--- src/rtl/sync_debounce_edge_detect.sv ---
// sync_debounce_edge_detect: debounces an already-synchronised input and
// produces a debounced level, one-cycle rise/fall pulses and saturating
// rise/fall event counters.
// Optional feature macro: DEBOUNCE_GLITCH_CNT_EN adds glitch_count[7:0],
// which counts qualification episodes that were aborted.
module sync_debounce_edge_detect #(
    parameter int unsigned DEBOUNCE_CYCLES = 16,
    parameter int unsigned CNT_W           = 16
) (
    input  logic             clk,
    input  logic             reset_n,
    input  logic             sync_in,
    input  logic             clr_count,
    output logic             level_out,
    output logic             rise_pulse,
    output logic             fall_pulse,
    output logic             busy,
    output logic [CNT_W-1:0] rise_count,
    output logic [CNT_W-1:0] fall_count
`ifdef DEBOUNCE_GLITCH_CNT_EN
    ,
    output logic [7:0]       glitch_count
`endif
);

    localparam int unsigned QW = $clog2(DEBOUNCE_CYCLES + 1);
    localparam logic [QW-1:0] CNT_LAST = QW'(DEBOUNCE_CYCLES - 1);

    typedef enum logic [1:0] {
        ST_STABLE_LO = 2'd0,
        ST_WAIT_HI   = 2'd1,
        ST_STABLE_HI = 2'd2,
        ST_WAIT_LO   = 2'd3
    } state_t;

    state_t          r_state;
    logic [QW-1:0]   r_cnt;

    // Qualification FSM with registered level, pulse and busy outputs
    always_ff @(posedge clk or negedge reset_n) begin
        if (!reset_n) begin
            r_state    <= ST_STABLE_LO;
            r_cnt      <= '0;
            level_out  <= 1'b0;
            rise_pulse <= 1'b0;
            fall_pulse <= 1'b0;
            busy       <= 1'b0;
        end else begin
            rise_pulse <= 1'b0;
            fall_pulse <= 1'b0;
            case (r_state)
                ST_STABLE_LO: begin
                    if (sync_in) begin
                        r_state <= ST_WAIT_HI;
                        r_cnt   <= QW'(1);
                        busy    <= 1'b1;
                    end
                end
                ST_WAIT_HI: begin
                    if (!sync_in) begin
                        r_state <= ST_STABLE_LO;
                        r_cnt   <= '0;
                        busy    <= 1'b0;
                    end else if (r_cnt == CNT_LAST) begin
                        r_state    <= ST_STABLE_HI;
                        r_cnt      <= '0;
                        busy       <= 1'b0;
                        level_out  <= 1'b1;
                        rise_pulse <= 1'b1;
                    end else begin
                        r_cnt <= r_cnt + QW'(1);
                    end
                end
                ST_STABLE_HI: begin
                    if (!sync_in) begin
                        r_state <= ST_WAIT_LO;
                        r_cnt   <= QW'(1);
                        busy    <= 1'b1;
                    end
                end
                ST_WAIT_LO: begin
                    if (sync_in) begin
                        r_state <= ST_STABLE_HI;
                        r_cnt   <= '0;
                        busy    <= 1'b0;
                    end else if (r_cnt == CNT_LAST) begin
                        r_state    <= ST_STABLE_LO;
                        r_cnt      <= '0;
                        busy       <= 1'b0;
                        level_out  <= 1'b0;
                        fall_pulse <= 1'b1;
                    end else begin
                        r_cnt <= r_cnt + QW'(1);
                    end
                end
                default: begin
                    r_state <= ST_STABLE_LO;
                    r_cnt   <= '0;
                    busy    <= 1'b0;
                end
            endcase
        end
    end

    // Event counters advance while the matching pulse is high; clr_count
    // in that same cycle leaves the pulsed counter at 1
    always_ff @(posedge clk or negedge reset_n) begin
        if (!reset_n) begin
            rise_count <= '0;
            fall_count <= '0;
        end else if (clr_count) begin
            rise_count <= rise_pulse ? CNT_W'(1) : '0;
            fall_count <= fall_pulse ? CNT_W'(1) : '0;
        end else begin
            if (rise_pulse && (rise_count != '1)) begin
                rise_count <= rise_count + CNT_W'(1);
            end
            if (fall_pulse && (fall_count != '1)) begin
                fall_count <= fall_count + CNT_W'(1);
            end
        end
    end

`ifdef DEBOUNCE_GLITCH_CNT_EN
    logic w_abort;
    logic r_abort;

    // A WAIT state falling back to its stable state is an aborted episode
    always_comb begin
        w_abort = 1'b0;
        if ((r_state == ST_WAIT_HI) && !sync_in) begin
            w_abort = 1'b1;
        end
        if ((r_state == ST_WAIT_LO) && sync_in) begin
            w_abort = 1'b1;
        end
    end

    // Glitch counter, timed like the event counters (one-cycle abort flag)
    always_ff @(posedge clk or negedge reset_n) begin
        if (!reset_n) begin
            r_abort      <= 1'b0;
            glitch_count <= '0;
        end else begin
            r_abort <= w_abort;
            if (clr_count) begin
                glitch_count <= r_abort ? 8'd1 : 8'd0;
            end else if (r_abort && (glitch_count != 8'hFF)) begin
                glitch_count <= glitch_count + 8'd1;
            end
        end
    end
`endif

endmodule

--- config.mk ---
export PLATFORM = asap7
export DESIGN_NAME = sync_debounce_edge_detect
export DESIGN_NICKNAME = d
export VERILOG_FILES = /design/src/rtl/sync_debounce_edge_detect.sv
export SDC_FILE = /design/constraint.sdc
export NUM_CORES = 1
export LEC_CHECK = 0
export ABC_AREA = 1
export BUFFER_PORTS_ARGS = -buffer_cell BUFx2_ASAP7_75t_R
export CAP_MARGIN = 0
export CORE_AREA = 1 1 11.7 11.9
export CORNER = WC
export CTS_BUF_LIST = BUFx4_ASAP7_75t_R
export DETAILED_ROUTE_END_ITERATION = 10
export DIE_AREA = 0 0 12.7 12.9
export SLEW_MARGIN = 20
export SYNTH_ARGS = -nofsm -noshare
export SYNTH_HDL_FRONTEND = slang
export SYNTH_SLANG_ARGS = --single-unit
--- constraint.sdc ---
# times in ps, capacitances in fF
create_clock -name clk -period 615 [get_ports clk]
set_input_delay 61.5 -clock clk [delete_from_list [all_inputs] [get_ports clk]]
set_output_delay 61.5 -clock clk [all_outputs]
set_load 5 [all_outputs]
==> flow_summary.ini, run 1 <==
[layout]
utilization_pct = 44.9
finish.instance_area_sq_um = 51.6
diodes = 0
syn2layout_area_growth_pct = 16.8
regArea_sq_um = 16.3
multi_input_area_sq_um = 24.8
stdcell_count = 512
nFillCells = 636
layout-drive-gt1-share_pct = 25.2
num-nets-final = 435

[critical_path]
r2r-start = rise_count[4]
r2r.worst_path.cells = 7
cp-start-kind = register
cp_data_arrival_time_ps = 567
crit_path_end_kind = register
worstPathMaxFanout = 13
required_ps = 698
r2r_slack_ps = 131
startpoint = rise_count[4]
regToRegEndpoint = rise_count[4]
crit_type = register to register

[detailed_routing]
wl_per_cell_microns = 1.58
vias = 2912
wl_m2_microns = 350
drtIter0Drc = 52
ant_nets = 0
first_pass_iters = 2
routed_wl_microns = 811
routed-wl-m3_microns = 381
drcViolationCount = 0
m4_length_microns = 53
vias_per_cell = 5.69

[timing]
period_needed_ps = 484
drv_slew = 0
max_slew_margin_pct = 34.6
fmax_mhz = 2060
tightest_slew_ps = 209
setup_violations = 0
fin_crit_sh_pct = 78.8
fin_ws_ps = 131
hold_viol_final = 0
rsz0062_at_grt = no
final.setup_skew_ps = 5.85
fin_setup_tns_ps = 0

[grt]
grt_usage_pct = 6.32
first_global_vias = 2792
grt_max_degree = 26
grt_pass1_wl_microns = 1340
overflow = 0

[cts]
clock_sinks = 43
clock_path_buffers = 2
clk_latency_ps = 84
cts_tree = done
numCtsBuffers = 5
cts_setup_buffers = 0
root_buffer = BUFx4
cts.clk_slew.worst_paths_ps = 41
h-tree-depth = 2

[logic_synthesis]
ys_seq_area_share_pct = 36.9
syn_area_sq_um = 44.2
synth_top_area_cell = DFFASRHQNx1
syn_inst = 345
synthTopCellsByArea = DFFASRHQNx1 (37%), NAND2x1 (13%), NOR2x1 (10%)
avgSynthCellArea_sq_um = 0.128
synth.top_cell.area_share_pct = 36.9
ys_warn_count = 1
synth_seq_cells = 43
synth_cell_types = 25

[power_and_ir_drop]
vdd_drop_max_uv = 740
power_leakage_nw = 544
p_per_area_nw_per_um2 = 1670

[placed_design]
dp.cells = 503
pre_cts_ws_ps = 130
globalplace.congestion = 0.534
dpl_cell_area_sq_um = 50.8
post-dp-hpwl_microns = 631
portBuffers = 39

[hold_path]
hold_class = primary input to asynchronous set/reset pin

[floorplan]
die_w_microns = 12.7
die_height_microns = 12.9
dieArea_sq_um = 164
pin_count = 40
row_count = 40
fp.coreArea_sq_um = 115
initial_core_util_pct = 38.5

[flow_run]
maxCapViolations = 0

[outcome]
status = finished, final reports clean
worst max-delay path by stage:
| stage | to | slack, ps | cells past startpoint |
|---|---|---|---|
| 3_3_place_gp | fall_count[3] | 133 | 7 |
| 2_1_floorplan | fall_count[14] | 218 | 7 |
| 6_report | rise_count[4] | 131 | 7 |
| 3_5_place_dp | fall_count[0] | 130 | 7 |
| 5_1_grt | rise_count[4] | 107 | 7 |
| 4_1_cts | rise_count[4] | 129 | 7 |
per-stage QoR:
stage | power, mW | hold WS, ps
global placement | 0.0508 | 90.2
CTS | 0.0875 | 9.01
detailed placement | 0.0509 | 90.2
floorplan | 0.0482 | 33.3
finish | 0.0862 | 9.13
global route | 0.0904 | 9.06
registers in the layout, summed over array words and instances, names as in the netlist:
signal,cells
fall_count,16
rise_count,16
r_cnt,5
r_state,2
busy,1
fall_pulse,1
level_out,1
rise_pulse,1
worst max-delay path, cell delays in order, from the launching register on:
cell	delay (ps)
DFFASRHQNx1	123
NOR2x1	42
NAND2x1	37
NOR2x2	34
AOI21x1	104
NOR2x2	86
NAND2x1	38
NAND2x1	18
layout make-up:
cell class              count  area share [%]
repair buffers             43            6.07
clock inverters             3           0.452
clock buffers               5           0.988
inverters                  55            4.74
multi-input cells         240            48.0
flip-flops and latches     43            31.6
tie cells                  43            3.64
well taps                  80            4.52
cells by family (layout without fill, tap and decap cells):
family | count (synthesis) | in the layout | share of synthesized area [%]
compound gates | 49 | 49 | 12.5
xor+xnor | 14 | 14 | 5.08
buf+inv | 61 | 106 | 6.93
flops | 43 | 43 | 36.9
other cells | 1 | 43 | 0.0989
simple gates | 177 | 177 | 38.5
routing by layer:
layer	GRT usage [%]	up-vias	part of all wire (%)
M2	14.9	1596	43
M6	0	0	0
M5	1.84	0	3.0
M7	0	-	0
M1	-	1175	-
M3	12.4	114	47
M4	1.80	27	6.5
what timing repair did:
action,CTS,global route
setup endpoints to repair,0,0
hold buffers,1,0
resized for setup,0,0
hold endpoints to repair,18,0
cell usage after synthesis:
library cell  count
AND4x1            1
NOR2x1           52
AOI211x1          2
AND3x1            6
NAND2x2           3
OR3x1             3
AND2x4            1
AOI21x1          18
INVx2             1
BUFx6f            2
NAND3x1          11
TIEHIx1           1
INVx1            53
OAI21x1          17
NOR2x2            7
AO21x1            8
NOR3x1            1
XOR2x2           14
NAND2x1          65
INVx3             1
OA21x2            4
AND2x2           27
DFFASRHQNx1      43
BUFx2             2
BUFx3             2
power by group:
group	switching, mW	internal [mW]	leakage [nW]	total, mW
Sequential	0.000851	0.0382	82.2	0.0392
Combinational	0.00710	0.00293	450	0.0105
Clock	0.0232	0.0133	11.8	0.0365
cells in the final DEF (no fill, tap or decap):
cell type     n
AND4x1        1
AND2x2       27
INVx1        53
INVx3         3
BUFx4         5
NAND2x2       3
NOR2x1       52
DFFASRHQNx1  43
XOR2x2       14
NOR3x1        1
AND3x1        6
INVx4         1
AO21x1        8
TIEHIx1      43
AOI21x1      18
OR3x1         3
BUFx2        43
INVx2         1
OA21x2        4
OAI21x1      17
NAND2x1      65
NAND3x1      11
AOI211x1      2
NOR2x2        7
AND2x4        1
Note: power is estimated with default switching activity, not from simulation.
==> run 2, diff against run 1 <==
==> constraint.sdc (replaced) <==
# times in ps, capacitances in fF
create_clock -name clk -period 430 [get_ports clk]
set_input_delay 43 -clock clk [delete_from_list [all_inputs] [get_ports clk]]
set_output_delay 43 -clock clk [all_outputs]
set_load 5 [all_outputs]
==> run 2 against run 1 <==
Effect of this change: register-to-register slack worse by 120 ps; flip-flop and latch count unchanged; routed wire length down 1.2%; global-route usage down 0.13 points; cell count up 4.7%; clock power up 28%; first-iteration DRC count down 37%; maximum frequency up 17%; via count up 3.7%; sequential share of layout area down 1.1 points; largest cell class unchanged; highest routed layer unchanged.
==> flow_summary.ini, run 2 (synthesized netlist as in run 1, its figures left out) <==
[detailed_routing]
first_pass_iters = 3
m4_length_microns = 55
ant_nets = 0
drtIter0Drc = 33
vias_per_cell = 5.63
routed-wl-m3_microns = 378
vias = 3019
wl_per_cell_microns = 1.49
wl_m2_microns = 346
routed_wl_microns = 801
drcViolationCount = 0

[power_and_ir_drop]
power_leakage_nw = 588
vdd_drop_max_uv = 1220
p_per_area_nw_per_um2 = 2210
power.total_uw = 118

[cts]
h-tree-depth = 2
clk_latency_ps = 82
cts_tree = done
clock_sinks = 43
cts_setup_buffers = 0
root_buffer = BUFx4
numCtsBuffers = 5
cts.clk_slew.worst_paths_ps = 36
clock_path_buffers = 2

[grt]
grt_usage_pct = 6.19
grt_pass1_wl_microns = 1330
overflow = 0
grt_max_degree = 30
first_global_vias = 2890

[critical_path]
cp_data_arrival_time_ps = 469
worstPathMaxFanout = 8
crit_path_top_delay_cell = DFFASRHQNx1
crit_family = simple AND/OR/NAND/NOR gates
critPathMaxStageDelay_ps = 114
path_buf_inv = 1
crit_path_end_kind = register
cp-start-kind = register
path_common_cell = NOR2x2
required_ps = 484
crit_type = register to register
crit_chain = NOR2x2 > NAND2x2 > NOR2x2 > AOI21x1 > BUFx2 > NAND3x1 > OAI21x1

[timing]
hold_viol_final = 0
setup_violations = 0
fin_ws_ps = 15.0
fin_setup_tns_ps = 0
final.setup_skew_ps = 5.46
fin_crit_sh_pct = 96.5
period_needed_ps = 415
fmax_mhz = 2410
drv_slew = 0
tightest_slew_ps = 150
rsz0062_at_grt = no
max_slew_margin_pct = 53.3

[flow_run]
maxCapViolations = 0

[placed_design]
portBuffers = 39
globalplace.congestion = 0.523
pre_cts_ws_ps = 13.8
post-dp-hpwl_microns = 646

[layout]
syn2layout_area_growth_pct = 20.9
diodes = 0
mostFrequentLayoutCells = NAND2x1 (65), BUFx2 (65), INVx1 (53)
layout-drive-gt1-share_pct = 29.2
num-nets-final = 460
nFillCells = 638
top_regs = fall_count (16), rise_count (16), r_cnt (5)

[floorplan]
dieArea_sq_um = 164
initial_core_util_pct = 38.5
fp.coreArea_sq_um = 115
row_count = 40
die_w_microns = 12.7
die_height_microns = 12.9
pin_count = 40

[outcome]
status = finished, final reports clean

[hold_path]
hold_class = primary input to asynchronous set/reset pin
run 2: changes by cell type in the layout (fill, tap and decap cells not counted):
cell    previous run  this run
BUFx2             43        65
BUFx3              0         2
INVx2              1         3
INVx3              3         1
BUFx6f             0         1
INVx4              1         0
run 2: worst reg2reg max path, delay by kind of cell (launching register included):
kind | cells | stage delay, ps
and+or+nand+nor | 4 | 118
AOI/OAI and AO/OA | 2 | 87
buffers and inverters | 1 | 69
DFF | 1 | 114
run 2: through the flow:
stage               instance area [sq um]  utilization, %  instances  hold WS [ps]
floorplan                            46.0               -        387          14.8
global placement                     52.6            45.8        526          63.3
detailed placement                   52.6            45.8        526          62.5
CTS                                  53.4            46.5        536          13.0
global route                         53.5            46.5        536          14.1
finish                               53.5            46.5        536          13.0
run 2: final cells by class:
cell class	count	area, sq um	area share [%]
clock buffers	5	0.510	0.955
clock inverters	2	0.117	0.218
inverters	55	2.45	4.58
multi-input cells	240	24.8	46.4
flip-flops and latches	43	16.3	30.5
well taps	80	2.33	4.36
tie cells	43	1.88	3.52
repair buffers	68	5.06	9.47
run 2: power by group:
group          internal, mW  switching [mW]
clock network        0.0175          0.0293
logic               0.00469          0.0105
registers            0.0548         0.00104
run 2: worst paths after layout:
kind	slack (ps)	start	to	cells after the start
worst min-delay path	13	reset_n	rise_count[10]	3
worst max-delay path	15	fall_count[2]	fall_count[2]	7
max in group asynchronous	365	reset_n	fall_count[5]	3
worst min register to register	97	fall_count[2]	fall_count[2]	1
min in group clk	21	sync_in	r_state[1]	4
worst max register to register	15	fall_count[2]	fall_count[2]	7
run 2: layer usage:
| layer | up-vias | GRT usage, % | part of all wire, % |
|---|---|---|---|
| M1 | 1224 | - | - |
| M2 | 1652 | 14.8 | 43 |
| M3 | 119 | 12.2 | 47 |
| M4 | 24 | 1.85 | 6.9 |
| M5 | 0 | 1.44 | 2.5 |
| M6 | 0 | 0 | 0 |
| M7 | - | 0 | 0 |
run 2: what timing repair did:
item                       4_1_cts  5_1_grt
hold buffers                     3        0
gates resized for setup          0        1
hold endpoints to repair        16        0
setup endpoints to repair        0        3
==> run 3, diff against run 2 <==
--- a/config.mk
+++ b/config.mk
@@ -5,14 +5,15 @@
 export SDC_FILE = /design/constraint.sdc
 export NUM_CORES = 1
 export LEC_CHECK = 0
-export ABC_AREA = 1
+export ABC_AREA = 0
 export BUFFER_PORTS_ARGS = -buffer_cell BUFx2_ASAP7_75t_R
 export CAP_MARGIN = 0
-export CORE_AREA = 1 1 11.7 11.9
+export CORE_AREA = 1 1 9.1 9.3
 export CORNER = WC
 export CTS_BUF_LIST = BUFx4_ASAP7_75t_R
 export DETAILED_ROUTE_END_ITERATION = 10
-export DIE_AREA = 0 0 12.7 12.9
+export DIE_AREA = 0 0 10.1 10.3
+export PLACE_DENSITY = 0.78
 export SLEW_MARGIN = 20
 export SYNTH_ARGS = -nofsm -noshare
 export SYNTH_HDL_FRONTEND = slang
==> run 3 against run 2 <==
Effect of this change: global-route usage rose by 1.5 points; synthesized cell count fell by 30%; sequential share of layout area rose by 7.3 points; final area fell by 19%; combinational power fell by 23%; register-to-register slack got worse by 6 ps; routed wire length fell by 22%; synthesized area fell by 23%; core utilization rose by 20 points; critical path type unchanged.
==> flow_summary.ini, run 3 <==
[layout]
mostFrequentLayoutCell = BUFx2
syn2layout_area_growth_pct = 27.3
diodes = 0
nFillCells = 370
layout-drive-gt1-share_pct = 37.9
top_regs = fall_count (16), rise_count (16), r_cnt (5)
finish.instance_area_sq_um = 43.1
num-nets-final = 362
regArea_sq_um = 16.3
mostFrequentLayoutCells = BUFx2 (77), INVx1 (44), DFFASRHQNx1 (43), TIEHIx1 (43), AND2x2 (18)
multi_input_area_sq_um = 14.8

[critical_path]
crit_chain = OR4x2 > OR3x2 > OR5x1 > OR3x1 > AOI21x1
startpoint = fall_count[3]
path_buf_inv = 0
cp_data_arrival_time_ps = 474
crit_family = simple AND/OR/NAND/NOR gates
critPathMaxStageDelay_ps = 100
worstPathMaxFanout = 6
r2r.worst_path.cells = 5
crit_path_end_kind = register
crit_type = register to register
r2r-start = fall_count[3]
regToRegEndpoint = fall_count[15]
crit_path_end = fall_count[15]
r2r_slack_ps = 9
crit_cells = 5
crit_path_top_delay_cell = DFFASRHQNx1
required_ps = 483
cp-start-kind = register

[logic_synthesis]
synthFlopType = DFFASRHQNx1
ys_seq_area_share_pct = 48.2
synthTopCellsByArea = DFFASRHQNx1 (48%), INVx1 (5.7%), XNOR2x2 (5.2%)
ys_warn_count = 1
synth_seq_cells = 43
synthTopCellsByCount = INVx1 (44), DFFASRHQNx1 (43), AND2x2 (18), OR3x1 (14), AND3x1 (13)
avgSynthCellArea_sq_um = 0.140
syn_area_sq_um = 33.8
synth_cell_types = 28
syn_inst = 241
synth.top_cell.area_share_pct = 48.2
synth_top_area_cell = DFFASRHQNx1
synth.most_common_cell = INVx1
async_reset_ff_share_pct = 100

[timing]
max_slew_margin_pct = 60.9
fin_crit_sh_pct = 97.8
fmax_mhz = 2380
rsz0062_at_grt = no
tightest_slew_ps = 125
setup_violations = 0
fin_ws_ps = 9.44
drv_slew = 0
period_needed_ps = 421
final.setup_skew_ps = 5.33
hold_viol_final = 0

[detailed_routing]
m4_length_microns = 60
drtIter0Drc = 54
top_layer = M5
vias_per_cell = 6.02
first_pass_iters = 3
routed_wl_microns = 628
vias = 2523
wl_m2_microns = 223
wl_per_cell_microns = 1.50
ant_nets = 0
drcViolationCount = 0
routed-wl-m3_microns = 330

[placed_design]
globalplace.congestion = 0.594
dpl_cell_area_sq_um = 42.0
pre_cts_ws_ps = 12.8
portBuffers = 39
post-dp-hpwl_microns = 486

[outcome]
status = finished, final reports clean

[cts]
clock_path_buffers = 2
clock_sinks = 43
clk_latency_ps = 82
numCtsBuffers = 5
root_buffer = BUFx4
cts.clk_slew.worst_paths_ps = 39
cts_tree = done
h-tree-depth = 2
cts_resized = 0

[floorplan]
pin_count = 40
die_w_microns = 10.1
row_count = 30
fp.coreArea_sq_um = 65.2
die_height_microns = 10.3
initial_core_util_pct = 51.9
dieArea_sq_um = 104

[grt]
grt_max_degree = 25
first_global_vias = 2348
grt_usage_pct = 7.69
overflow = 0
grt_pass1_wl_microns = 1050

[power_and_ir_drop]
power.total_uw = 115
power_leakage_nw = 502
p_per_area_nw_per_um2 = 2670
vdd_drop_max_uv = 976

[flow_run]
maxCapViolations = 0

[hold_path]
hold_class = primary input to register
run 3: metal layers:
metal	up-vias	GRT usage, %
M6	0	0
M7	-	0
M1	977	-
M4	26	2.63
M3	149	15.7
M5	0	1.91
M2	1371	17.3
run 3: cells by family (layout without fill, tap and decap cells):
family,after synthesis,in the layout,synth area share [%]
AND/OR/NAND/NOR,92,92,25.5
other,1,43,0.129
XOR/XNOR,14,14,6.72
AO/OA/AOI/OAI,37,37,11.6
buffers and inverters,54,130,7.88
flip-flops,43,43,48.2
run 3: per-stage QoR:
stage	hold slack (ps)	instances	util, %	TNS [ps]
after CTS	10.8	418	66.0	0
after global routing	9.88	419	66.1	0
final	10.3	419	66.1	0
after global placement	69.7	406	64.5	0
after detailed placement	70.8	406	64.5	0
after floorplan	14.8	283	-	-95.0
run 3: timing repair:
action,CTS,global route
setup buffers,0,1
hold buffers,4,0
endpoints found under the setup margin,0,1
hold endpoints to repair,22,0
run 3: how the worst min path moves through the flow:
stage               cells past startpoint              to  startpoint
detailed placement                      1   rise_count[8]     reset_n
floorplan                               0            busy     reset_n
CTS                                     3  fall_count[15]   clr_count
global route                            3  fall_count[15]   clr_count
global placement                        1   rise_count[8]     reset_n
finish                                  3  fall_count[15]   clr_count
run 3: power breakdown:
part	internal (mW)	switching, mW	leakage, nW
clock	0.0182	0.0306	10.7
combinational	0.00392	0.00779	412
sequential	0.0530	0.000942	79.3
run 3: worst min-delay path, stage by stage:
cell and delay (ps):
BUFx2 19, BUFx2 39, AOI21x1 18
run 3: cell type report:
| type | count | area share (%) |
|---|---|---|
| clock buffer | 5 | 1.18 |
| clock inverter | 3 | 0.440 |
| inverter | 44 | 4.47 |
| multi-input combinational | 143 | 34.4 |
| sequential | 43 | 37.8 |
| tap | 60 | 4.06 |
| tie | 43 | 4.37 |
| timing repair buffer | 78 | 13.2 |
